File: src/rtl/mult_operand_sequencer.sv
// Operand FIFO and job sequencer in front of a start/done sequential multiplier.
// Jobs are run one at a time under a watchdog; each outcome lands in a single result slot.
module mult_operand_sequencer #(
    parameter int WIDTH       = 8,
    parameter int FIFO_DEPTH  = 4,
    parameter int TIMEOUT_CYC = 64
) (
    input  logic               clk,
    input  logic               rst_n,
    input  logic               in_valid,
    output logic               in_ready,
    input  logic [WIDTH-1:0]   in_a,
    input  logic [WIDTH-1:0]   in_b,
    output logic [WIDTH-1:0]   mul_a,
    output logic [WIDTH-1:0]   mul_b,
    output logic               mul_start,
    input  logic               mul_done,
    input  logic [2*WIDTH-1:0] mul_m,
    output logic               out_valid,
    input  logic               out_ready,
    output logic [WIDTH-1:0]   out_a,
    output logic [WIDTH-1:0]   out_b,
    output logic [2*WIDTH-1:0] out_m,
    output logic               out_err,
    output logic               busy
);
    localparam int PW  = (FIFO_DEPTH > 1) ? $clog2(FIFO_DEPTH) : 1;
    localparam int CW  = $clog2(FIFO_DEPTH) + 1;
    localparam int WDW = (TIMEOUT_CYC > 1) ? $clog2(TIMEOUT_CYC) : 1;

    localparam logic [1:0] IDLE  = 2'd0;
    localparam logic [1:0] RUN   = 2'd1;
    localparam logic [1:0] DRAIN = 2'd2;

    logic [WIDTH-1:0]   fifo_a_q [FIFO_DEPTH];
    logic [WIDTH-1:0]   fifo_b_q [FIFO_DEPTH];
    logic [PW-1:0]      wr_ptr_q, rd_ptr_q;
    logic [CW-1:0]      count_q;
    logic [1:0]         state_q, state_d;
    logic [WDW-1:0]     wd_q, wd_d;
    logic [WIDTH-1:0]   mul_a_q, mul_a_d, mul_b_q, mul_b_d;
    logic               mul_start_q, mul_start_d;
    logic               out_valid_q, out_valid_d;
    logic [WIDTH-1:0]   out_a_q, out_a_d, out_b_q, out_b_d;
    logic [2*WIDTH-1:0] out_m_q, out_m_d;
    logic               out_err_q, out_err_d;
    logic               push, pop, fifo_empty;

    assign fifo_empty = (count_q == '0);
    assign in_ready   = (count_q != CW'(FIFO_DEPTH));
    assign push       = in_valid && in_ready;

    always_comb begin
        state_d     = state_q;
        wd_d        = wd_q;
        mul_a_d     = mul_a_q;
        mul_b_d     = mul_b_q;
        mul_start_d = mul_start_q;
        out_valid_d = out_valid_q;
        out_a_d     = out_a_q;
        out_b_d     = out_b_q;
        out_m_d     = out_m_q;
        out_err_d   = out_err_q;
        pop         = 1'b0;

        if (out_valid_q && out_ready)
            out_valid_d = 1'b0;

        case (state_q)
            // Launch waits for an empty result slot, even if it is being accepted now.
            IDLE: begin
                if (!fifo_empty && !out_valid_q) begin
                    pop         = 1'b1;
                    mul_a_d     = fifo_a_q[rd_ptr_q];
                    mul_b_d     = fifo_b_q[rd_ptr_q];
                    mul_start_d = 1'b1;
                    wd_d        = '0;
                    state_d     = RUN;
                end
            end
            RUN: begin
                wd_d = wd_q + 1'b1;
                if (mul_done) begin
                    out_m_d     = mul_m;
                    out_a_d     = mul_a_q;
                    out_b_d     = mul_b_q;
                    out_err_d   = 1'b0;
                    out_valid_d = 1'b1;
                    mul_start_d = 1'b0;
                    state_d     = DRAIN;
                end else if (wd_q == WDW'(TIMEOUT_CYC - 1)) begin
                    out_m_d     = '0;
                    out_a_d     = mul_a_q;
                    out_b_d     = mul_b_q;
                    out_err_d   = 1'b1;
                    out_valid_d = 1'b1;
                    mul_start_d = 1'b0;
                    state_d     = DRAIN;
                end
            end
            DRAIN: begin
                if (!mul_done)
                    state_d = IDLE;
            end
            default: state_d = IDLE;
        endcase
    end

    // Storage has no reset: entries are only read behind a nonzero count.
    always_ff @(posedge clk) begin
        if (push) begin
            fifo_a_q[wr_ptr_q] <= in_a;
            fifo_b_q[wr_ptr_q] <= in_b;
        end
    end

    always_ff @(posedge clk or negedge rst_n) begin
        if (!rst_n) begin
            wr_ptr_q    <= '0;
            rd_ptr_q    <= '0;
            count_q     <= '0;
            state_q     <= IDLE;
            wd_q        <= '0;
            mul_a_q     <= '0;
            mul_b_q     <= '0;
            mul_start_q <= 1'b0;
            out_valid_q <= 1'b0;
            out_a_q     <= '0;
            out_b_q     <= '0;
            out_m_q     <= '0;
            out_err_q   <= 1'b0;
        end else begin
            if (push)
                wr_ptr_q <= (wr_ptr_q == PW'(FIFO_DEPTH - 1)) ? '0 : wr_ptr_q + 1'b1;
            if (pop)
                rd_ptr_q <= (rd_ptr_q == PW'(FIFO_DEPTH - 1)) ? '0 : rd_ptr_q + 1'b1;
            if (push && !pop)
                count_q <= count_q + 1'b1;
            else if (pop && !push)
                count_q <= count_q - 1'b1;
            state_q     <= state_d;
            wd_q        <= wd_d;
            mul_a_q     <= mul_a_d;
            mul_b_q     <= mul_b_d;
            mul_start_q <= mul_start_d;
            out_valid_q <= out_valid_d;
            out_a_q     <= out_a_d;
            out_b_q     <= out_b_d;
            out_m_q     <= out_m_d;
            out_err_q   <= out_err_d;
        end
    end

    assign mul_a     = mul_a_q;
    assign mul_b     = mul_b_q;
    assign mul_start = mul_start_q;
    assign out_valid = out_valid_q;
    assign out_a     = out_a_q;
    assign out_b     = out_b_q;
    assign out_m     = out_m_q;
    assign out_err   = out_err_q;
    assign busy      = (state_q != IDLE) || !fifo_empty;

endmodule
File: config.mk
export PLATFORM = ihp-sg13g2
export DESIGN_NAME = mult_operand_sequencer
export DESIGN_NICKNAME = d
export VERILOG_FILES = /design/src/rtl/mult_operand_sequencer.sv
export SDC_FILE = /design/constraint.sdc
export NUM_CORES = 1
export LEC_CHECK = 0
export ABC_CLOCK_PERIOD_IN_PS = 2700
export BUFFER_PORTS_ARGS = -buffer_cell sg13g2_buf_4
export CORE_UTILIZATION = 40
export DETAILED_ROUTE_END_ITERATION = 8
export PLACE_DENSITY = 0.67
export REMOVE_ABC_BUFFERS = 1
export SYNTH_ARGS = -nofsm -noshare
export SYNTH_HDL_FRONTEND = slang
export SYNTH_SLANG_ARGS = --single-unit
File: constraint.sdc
create_clock -name clk -period 2.7 [get_ports clk]
set_clock_uncertainty 0.2 [all_clocks]
set_input_delay 0.135 -clock clk [delete_from_list [all_inputs] [get_ports clk]]
set_output_delay 0.135 -clock clk [all_outputs]
set_load 0.02 [all_outputs]
==> key figures, run 1 <==
Pwr
  • Leakage power: about 860 nW
  • Max IR drop VDD: between 9 and 10 mV
  • Power density over cell area: 650 nW/um^2

Floorplan
  • Die height: a little under 200 um
  • Tap Count: 0
  • Die Area: 38,500 um^2
  • Starting Density: 40.7%
  • I/O Pins: 90
  • Placeable Area: 25,500 um^2
  • Rows: 42
  • Die extent in x: a little under 200 um

Place
  • Cell Count Post-Placement: 541
  • GP Congestion: between 0.5 and 0.6
  • PortBufs: 89
  • Final HPWL DP: ~13,000 um

Hold path
  • Min-delay worst type: register to register

Logic synthesis
  • Mean Syn Cell Area: 27.3 um^2
  • Synth unique cells: 35
  • Gate Count Post-Synth: between 300 and 400
  • Sequential area share after synthesis: 61.3%
  • Yosys reg bits: 130
  • Synthesized area: 10,400 um^2
  • Cell taking the most area after synthesis: dfrbpq_1
  • Total number of yosys warnings: 1
  • Share of the synthesized area in the top cell type: 61.3%
  • Top post-synthesis cells by area: dfrbpq_1, mux2_1, mux4_1
  • Ys flop type: dfrbpq_1

Drt
  • Routed length on Metal4: 89 um
  • Length of routed wiring on Metal2: 9140 um
  • Vias: approximately 3,600
  • Post-DRT Antenna Nets: 0
  • Via-to-Cell Ratio: between 5 and 6
  • TritonRoute pass-1 iters: 4
  • Final WL: 17,800 um
  • Initial DRC count: 204
  • Routed WL per cell: 28.4 um
  • Routed Metal3 length: 8620 um
  • DRC viols: 0

Worst setup path
  • Worst Setup EP: mul_a[3]
  • Crit path kind: register to register
  • CP max-delay cell: buf_1
  • Buf/Inv on CP: 1
  • Cell family with most CP delay: simple AND/OR/NAND/NOR gates
  • Worst r2r dst: mul_a[3]
  • Worst Path Required: 2740 ps
  • CP cell instances: or3_2, nor2_1, buf_1, mux2_1
  • Largest fanout on the critical path: 8
  • Critical Path Start: state_q[0]
  • Crit-path max cell delay: 340 ps
  • Worst R2R Setup Slack: 1030 ps
  • CP endpoint kind: register
  • WP data arrival: 1710 ps
  • Register-to-Register Path Depth: 4
  • CP Launch Type: register
  • R2r startpoint: state_q[0]
  • Crit. path cell count: 4

Global route
  • GR peak layer: Metal2
  • GR Util All Layers: 6.40%
  • Metal3 layer usage reported by global route: 11.1%
  • Grt ovf: 0
  • Grt Metal2 use: roughly 15%
  • Initial antenna violation count: 0
  • Maximum number of pins on one net before global-route repair: 17
  • First-pass GRT wire length: ~28,000 um
  • Number of global-route vias before repair: 4,010
  • Metal4 usage in global routing: 0.0806%

Status
  • Violated checks: fanout limit
  • Status: finished with violations

Layout
  • Final cell count without fillers: between 600 and 700
  • Area grow syn2layout: 34.7%
  • Share of layout cells above drive strength 1: 23.6%
  • Number of diodes: 0
  • Final net count: 665
  • Commonest non-fill, non-tap cell in the layout: dfrbpq_1
  • Most frequent cells in the layout: dfrbpq_1, mux2_1, buf_4

Flow run
  • Max capacitance violation total: 0

Clock network
  • Root buf cell: buf_8
  • H-tree Lvls: 5
  • CTS buffer count: 49
  • Clk Latency, worst-skew pair: around 360 ps
  • Post-CTS Setup Bufs: 0
  • Maximum root-to-sink buffer count: 3
  • Clock transition at the registers of the reported paths: approximately 20 ps
  • Clock tree sinks: 130
  • CTS tree: done

STA
  • Final setup fails: 0
  • Endpoints failing hold: 0
  • Setup repair after global routing missed its margin: false
  • Max-fanout violation count: 1
  • Max Clock Freq: approximately 600 MHz
  • Slew HR: 82.6%
  • Max Slew Vio Count: 0
  • Slew of the pin with the lowest slew margin: 436 ps
  • Setup TNS: 0 ps
  • Post-route clock period utilization: 61.8%
  • Crit path time final: 1670 ps
==> layer usage <==
metal | share of wire, % | vias up
Metal1 | - | 1918
Metal2 | 51 | 1636
Metal3 | 48 | 18
Metal4 | 0.50 | 0
Metal5 | 0 | -
==> synthesized netlist by cell type, types with 3 or more instances <==
cell and count:
a21o_1 18, a21oi_1 4, and2_1 18, buf_2 6, buf_4 6, buf_8 11, dfrbpq_1 130, inv_1 5
mux2_1 94, mux2_2 4, mux4_1 16, nand2_1 8, nand2b_1 3, nand3_1 3, nand3b_1 3, nor2_1 13
nor2b_1 3, nor3_1 3, nor4_1 4, o21ai_1 6, xnor2_1 5
==> state kept, by name, summed over array words and instances (netlist names), 3 cells and up <==
register  cells
out_b         8
count_q       3
mul_a         8
out_m        16
wd_q          6
fifo_b_q     32
out_a         8
fifo_a_q     32
mul_b         8
==> where the power goes <==
part | internal, mW | switching, mW
sequential | 3.91 | 0.376
combinational | 1.43 | 0.927
clock | 1.75 | 0.693
total | 7.09 | 2.00
==> layout make-up <==
cell class,instances,area (um^2)
Fill cell,1255,11500
Sequential cell,130,6370
Multi-Input combinational cell,219,3490
Timing Repair Buffer,159,2130
Clock buffer,49,1500
Tie cell,64,464
Inverter,5,27.2
Clock inverter,2,10.9
==> repair_timing <==
| action | 4_1_cts | 5_1_grt |
|---|---|---|
| hold endpoints to repair | 99 | 0 |
| hold buffers | 36 | 0 |
| setup endpoints to repair | 0 | 0 |
| gates resized for setup | 0 | 0 |
==> worst min-delay path by stage <==
stage | end | cells past startpoint | slack [ps] | start
floorplan | out_valid | 1 | 9 | out_ready
global placement | rd_ptr_q[1] | 1 | 80 | rd_ptr_q[1]
detailed placement | rd_ptr_q[1] | 1 | 90 | rd_ptr_q[1]
CTS | out_valid | 3 | 90 | out_ready
global route | out_valid | 3 | 80 | out_ready
finish | rd_ptr_q[1] | 1 | 90 | rd_ptr_q[1]
==> per-stage QoR <==
step           power (mW)  setup WS [ps]  utilization, %  hold slack (ps)  area [um^2]
6_report             9.09           1030            54.8             91.7        14000
5_1_grt              9.49            881            54.8             80.7        14000
4_1_cts              9.16            993            54.8             86.2        14000
3_5_place_dp         6.65           1010            46.6             87.7        11900
3_3_place_gp         6.60           1080            46.6             78.7        11900
2_1_floorplan        5.76            959               -             8.82        10300
==> cell families after synthesis <==
group	share of synthesized area [%]
muxes	23.1
other	0.0699
xor gates and xnor gates	0.978
DFF	61.3
and+or+nand+nor	6.03
buffers and inverters	5.07
AOI/OAI and AO/OA	3.49
(Power assumes the default switching activity.)
==> run 2: changes to the inputs <==
--- a/config.mk
+++ b/config.mk
@@ -5,7 +5,8 @@
 export SDC_FILE = /design/constraint.sdc
 export NUM_CORES = 1
 export LEC_CHECK = 0
-export ABC_CLOCK_PERIOD_IN_PS = 2700
+export ABC_AREA = 1
+export ABC_CLOCK_PERIOD_IN_PS = 1700
 export BUFFER_PORTS_ARGS = -buffer_cell sg13g2_buf_4
 export CORE_UTILIZATION = 40
 export DETAILED_ROUTE_END_ITERATION = 8
==> constraint.sdc (replaced) <==
create_clock -name clk -period 1.7 [get_ports clk]
set_clock_uncertainty 0.2 [all_clocks]
set_input_delay 0.085 -clock clk [delete_from_list [all_inputs] [get_ports clk]]
set_output_delay 0.085 -clock clk [all_outputs]
set_load 0.02 [all_outputs]
==> key figures, run 2 <==
Layout
  • Area grow syn2layout: 38.4%
  • Most frequent cells in the layout: nand2_1, dfrbpq_1, o21ai_1
  • Share of layout cells above drive strength 1: 20.5%
  • Final Instance Area: 14,700 um^2
  • Fin util: 57.0%
  • Final net count: 923
  • Commonest non-fill, non-tap cell in the layout: nand2_1
  • Final cell count without fillers: 886
  • Number of diodes: 0

Place
  • PortBufs: 89
  • Cell Count Post-Placement: 783
  • DP Area: approximately 12,000 um^2
  • Final HPWL DP: roughly 15,000 um
  • GP Congestion: approximately 0.48

Floorplan
  • I/O Pins: 90
  • Die height: 198 um
  • Tap Count: 0
  • Die Area: 39,100 um^2
  • Starting Density: 41.2%
  • Die extent in x: roughly 200 um
  • Placeable Area: 25,800 um^2
  • Rows: 42

STA
  • Max Slew Vio Count: 0
  • Final setup fails: 0
  • Slew HR: 87.0%
  • Setup repair after global routing missed its margin: false
  • Max-fanout violation count: 1
  • Crit path time final: 1570 ps
  • Slew of the pin with the lowest slew margin: 326 ps
  • Max Clock Freq: 639 MHz
  • Post-route clock period utilization: 92.1%
  • Endpoints failing hold: 0

Drt
  • Final WL: 20,700 um
  • Via-to-Cell Ratio: around 5.3
  • Post-DRT Antenna Nets: 0
  • Routed WL per cell: around 23 um
  • TritonRoute pass-1 iters: 4
  • DRC viols: 0
  • Vias: 4,730
  • Initial DRC count: roughly 240

Logic synthesis
  • Cell taking the most area after synthesis: dfrbpq_1
  • Synth top cells by count: nand2_1, dfrbpq_1, o21ai_1
  • Mean Syn Cell Area: ~18 um^2
  • Top-count cell post-synth: nand2_1
  • Synthesized area: roughly 11,000 um^2
  • Total number of yosys warnings: 1
  • Top post-synthesis cells by area: dfrbpq_1, nand2_1, o21ai_1
  • Yosys reg bits: 130
  • Mux share of post-synthesis cell area: 2.74%
  • Share of the synthesized area in the top cell type: 60.1%
  • Area share of xor/xnor cells in the synthesized design: 0.821%
  • Simple-gate share of the synthesized area: 16.7%
  • Gate Count Post-Synth: just over 600
  • Synth unique cells: 24
  • Sequential area share after synthesis: 60.1%
  • Compound-gate portion of the synthesized area: 12.3%
  • Main combinational cell family by area after synthesis: simple AND/OR/NAND/NOR gates
  • Ys flop type: dfrbpq_1

Clock network
  • Clock tree sinks: 130
  • Root buf cell: buf_8
  • CTS buffer count: a little under 50
  • Maximum root-to-sink buffer count: 3
  • Clk Latency, worst-skew pair: 370 ps
  • H-tree Lvls: 5
  • Clock transition at the registers of the reported paths: 20 ps
  • CTS tree: done

Global route
  • GR Util All Layers: 7.26%
  • Initial antenna violation count: 0
  • First-pass GRT wire length: 32,600 um
  • Maximum number of pins on one net before global-route repair: 17
  • Number of global-route vias before repair: 4,937
  • Grt ovf: 0

Status
  • Violated checks: fanout limit
  • Status: finished with violations

Worst setup path
  • Worst Path Required: 1740 ps
  • Crit path kind: register to register
  • WP data arrival: 1610 ps
  • CP endpoint kind: register
  • CP Launch Type: register
  • Largest fanout on the critical path: 7

Pwr
  • Leakage power: 826 nW
  • Power density over cell area: ~970 nW/um^2
  • Max IR drop VDD: 31.1 mV

Flow run
  • Max capacitance violation total: 0

Hold path
  • Min-delay worst type: input pin to register
-- run 2: cells by family after synthesis --
kind of cell           count (synthesis)
AO/OA/AOI/OAI                        143
XOR/XNOR                               6
buffers and inverters                 84
flip-flops                           130
multiplexers                          16
other                                  1
AND/OR/NAND/NOR                      224
-- run 2: final timing paths --
path | start | end | slack (ps) | cells after the start
max in group asynchronous | rst_n | out_b[7] | 730 | 4
max | wd_q[0] | out_m[0] | 130 | 9
min in group asynchronous | rst_n | out_b[6] | 270 | 3
max reg2reg | wd_q[0] | out_m[0] | 130 | 9
min | out_ready | out_valid | 40 | 3
min reg2reg | wr_ptr_q[0] | wr_ptr_q[0] | 80 | 1
-- run 2: area by class of cell --
cell class | instances | area [um^2]
clock buffers | 49 | 1500
fillers | 1322 | 11100
flip-flops and latches | 130 | 6370
tie cells | 64 | 464
repair buffers | 201 | 2590
inverters | 51 | 292
clock inverters | 2 | 10.9
multi-input cells | 389 | 3450
-- run 2: per-stage QoR --
stage / setup TNS [ps] / hold WS, ps / total power, mW / setup slack, ps
final: 0 / 43.9 / 14.2 / 134
after global placement: 0 / 34.3 / 10.1 / 232
after global routing: 0 / 32.7 / 15.0 / 19.8
after detailed placement: 0 / 34.6 / 10.2 / 157
after CTS: 0 / 31.3 / 14.3 / 64.2
after floorplan: -1400 / -41.2 / 8.63 / -43.7
-- run 2: repair_timing --
action	4_1_cts	5_1_grt
resized for setup	0	1
setup buffers	0	2
hold endpoints to repair	112	0
hold buffers	50	0
endpoints found under the setup margin	0	10
-- run 2: worst max-delay path: stages (launching register included) --
cell      delay [ps]
dfrbpq_1         210
nand2_2           90
nor3_2           120
inv_2             60
o21ai_1          160
nand2_2          210
buf_2            170
buf_1            120
nand2_1           50
nand2_1           60
-- run 2: metal layers --
metal   routed length [um]  share of wire [%]  global-route usage [%]
Metal2               11100                 54                    18.4
Metal3                9230                 45                    11.4
Metal4                 329                1.6                       0
Metal5                   0                  0                       0
-- run 2: power by group --
part	switching [mW]	internal, mW	total [mW]
combinational	2.03	1.65	3.68
sequential	0.557	6.09	6.64
clock	1.09	2.79	3.88
==> run 3: changes to the inputs <==
--- a/config.mk
+++ b/config.mk
@@ -7,10 +7,10 @@
 export LEC_CHECK = 0
 export ABC_AREA = 1
 export ABC_CLOCK_PERIOD_IN_PS = 1700
-export BUFFER_PORTS_ARGS = -buffer_cell sg13g2_buf_4
 export CORE_UTILIZATION = 40
 export DETAILED_ROUTE_END_ITERATION = 8
-export PLACE_DENSITY = 0.67
+export DONT_BUFFER_PORTS = 1
+export PLACE_DENSITY = 0.63
 export REMOVE_ABC_BUFFERS = 1
 export SYNTH_ARGS = -nofsm -noshare
 export SYNTH_HDL_FRONTEND = slang
==> key figures, run 3 (same netlist as run 2, synthesis figures left out) <==
STA
  • Max-fanout violation count: 2
  • Crit path time final: 1600 ps
  • Final setup fails: 0
  • Post-route clock period utilization: 94.1%
  • Max Slew Vio Count: 0
  • Max Clock Freq: 625 MHz
  • Final hold slack: approximately 18 ps
  • Slew of the pin with the lowest slew margin: 321 ps
  • Slew HR: slightly below 90%
  • Setup ws final: between 90 and 100 ps
  • Endpoints failing hold: 0

Place
  • Final HPWL DP: 14,000 um
  • DP Worst Slack: 111 ps
  • Cell Count Post-Placement: 682
  • GP Congestion: 0.472
  • PortBufs: 0

Layout
  • Final net count: 831
  • Fin util: between 50 and 60%
  • Commonest non-fill, non-tap cell in the layout: nand2_1
  • Final cell count without fillers: 794
  • Area grow syn2layout: 26.3%
  • Number of diodes: 0
  • Share of layout cells above drive strength 1: 11.8%
  • Most frequent cells in the layout: nand2_1, dfrbpq_1, o21ai_1

Drt
  • DR top layer: Metal5
  • Routed WL per cell: 25.0 um
  • Final WL: 19,800 um
  • Routed length on Metal4: 144 um
  • DRC viols: 0
  • Via-to-Cell Ratio: 5.63
  • TritonRoute pass-1 iters: 4
  • Vias: ~4,500
  • Initial DRC count: 179
  • Post-DRT Antenna Nets: 0
  • Length of routed wiring on Metal2: 10,300 um
  • Routed Metal3 length: 9360 um

Worst setup path
  • Worst Path Required: 1750 ps
  • CP Launch Type: register
  • R2r startpoint: state_q[0]
  • Register-to-Register Path Depth: 8
  • Crit-path max cell delay: 410 ps
  • Worst r2r dst: out_m[13]
  • CP cell instances: inv_1, nor2_2, inv_1, nor2_2, buf_1, nand2_1, dlygate4sd3_1, nand2_1
  • CP max-delay cell: dlygate4sd3_1
  • Largest fanout on the critical path: 8
  • Crit path kind: register to register
  • CP endpoint kind: register
  • Worst R2R Setup Slack: 100 ps
  • WP data arrival: 1650 ps

Clock network
  • CTS buffer count: between 40 and 50
  • Post-CTS Resized: 0
  • Clk Latency, worst-skew pair: roughly 370 ps
  • Clock tree sinks: 130
  • Maximum root-to-sink buffer count: 3
  • H-tree Lvls: 5
  • Root buf cell: buf_8
  • Clock transition at the registers of the reported paths: 20 ps
  • CTS tree: done

Floorplan
  • Placeable Area: about 26,000 um^2
  • I/O Pins: 90
  • Die Area: 39,100 um^2
  • Starting Density: 41.2%
  • Tap Count: 0
  • Die extent in x: between 150 and 200 um
  • Rows: 42
  • Die height: 198 um

Hold path
  • Hold Crit Start: mul_m[9]
  • Hold Path Depth: 3
  • Worst Hold End: out_m[9]
  • Min-delay worst type: input pin to register

Pwr
  • Leakage power: 875 nW
  • Max IR drop VDD: 15.9 mV
  • Power density over cell area: between 1000 and 1500 nW/um^2

Global route
  • First-pass GRT wire length: 30,900 um
  • Maximum number of pins on one net before global-route repair: 67
  • GR Util All Layers: 6.90%
  • Number of global-route vias before repair: 4,729
  • Grt ovf: 0
  • Initial antenna violation count: 0

Status
  • Status: finished with violations
  • Violated checks: fanout limit

Flow run
  • Max capacitance violation total: 0
run 3: cell types whose count changed in the layout (fill, tap and decap cells not counted):
cell	change
buf_4	-87
buf_2	-1
buf_16	+1
buf_8	-1
buf_1	-3
dlygate4sd3_1	-1
run 3: where the power goes:
part | internal, mW | total [mW] | switching, mW
clock | 2.79 | 3.92 | 1.13
combinational | 1.14 | 2.70 | 1.56
sequential | 6.09 | 7.00 | 0.906
run 3: timing repair:
item,CTS,global route
hold endpoints to repair,162,66
hold buffers,48,2
setup buffers,0,11
setup endpoints to repair,0,14
run 3: final cells by class:
| class | count | area [um^2] |
|---|---|---|
| Clock buffer | 49 | 1500 |
| Inverter | 51 | 292 |
| Sequential cell | 130 | 6370 |
| Timing Repair Buffer | 109 | 1300 |
| Clock inverter | 2 | 10.9 |
| Fill cell | 1411 | 12400 |
| Multi-Input combinational cell | 389 | 3450 |
| Tie cell | 64 | 464 |
run 3: per-stage QoR:
stage,power (mW),area [um^2],setup TNS [ps]
final,13.6,13400,0
after global routing,14.3,13400,-8.00
after CTS,13.6,13300,0
after detailed placement,9.59,11000,0
after global placement,9.48,11000,0
after floorplan,8.63,10600,-1400
run 3: worst max-delay path by stage:
stage / endpoint / startpoint / slack [ps]
2_1_floorplan: fifo_a_q[0][0] / count_q[0] / -40
6_report: out_m[13] / state_q[0] / 100
4_1_cts: fifo_b_q[0][5] / count_q[1] / 100
3_3_place_gp: fifo_b_q[0][6] / count_q[0] / 130
5_1_grt: out_m[13] / state_q[0] / -8
3_5_place_dp: fifo_a_q[2][3] / count_q[1] / 110
run 3: layer usage:
metal	global-route usage, %	vias to the layer above
Metal4	0	2
Metal5	0	-
Metal1	-	2371
Metal2	16.4	2064
Metal3	11.7	35
run 3: worst max-delay path, delay by kind of cell, from the launching register on:
kind,cells,cell delay (ps)
buffers and inverters,4,740
flip-flops,1,190
AND/OR/NAND/NOR,4,370
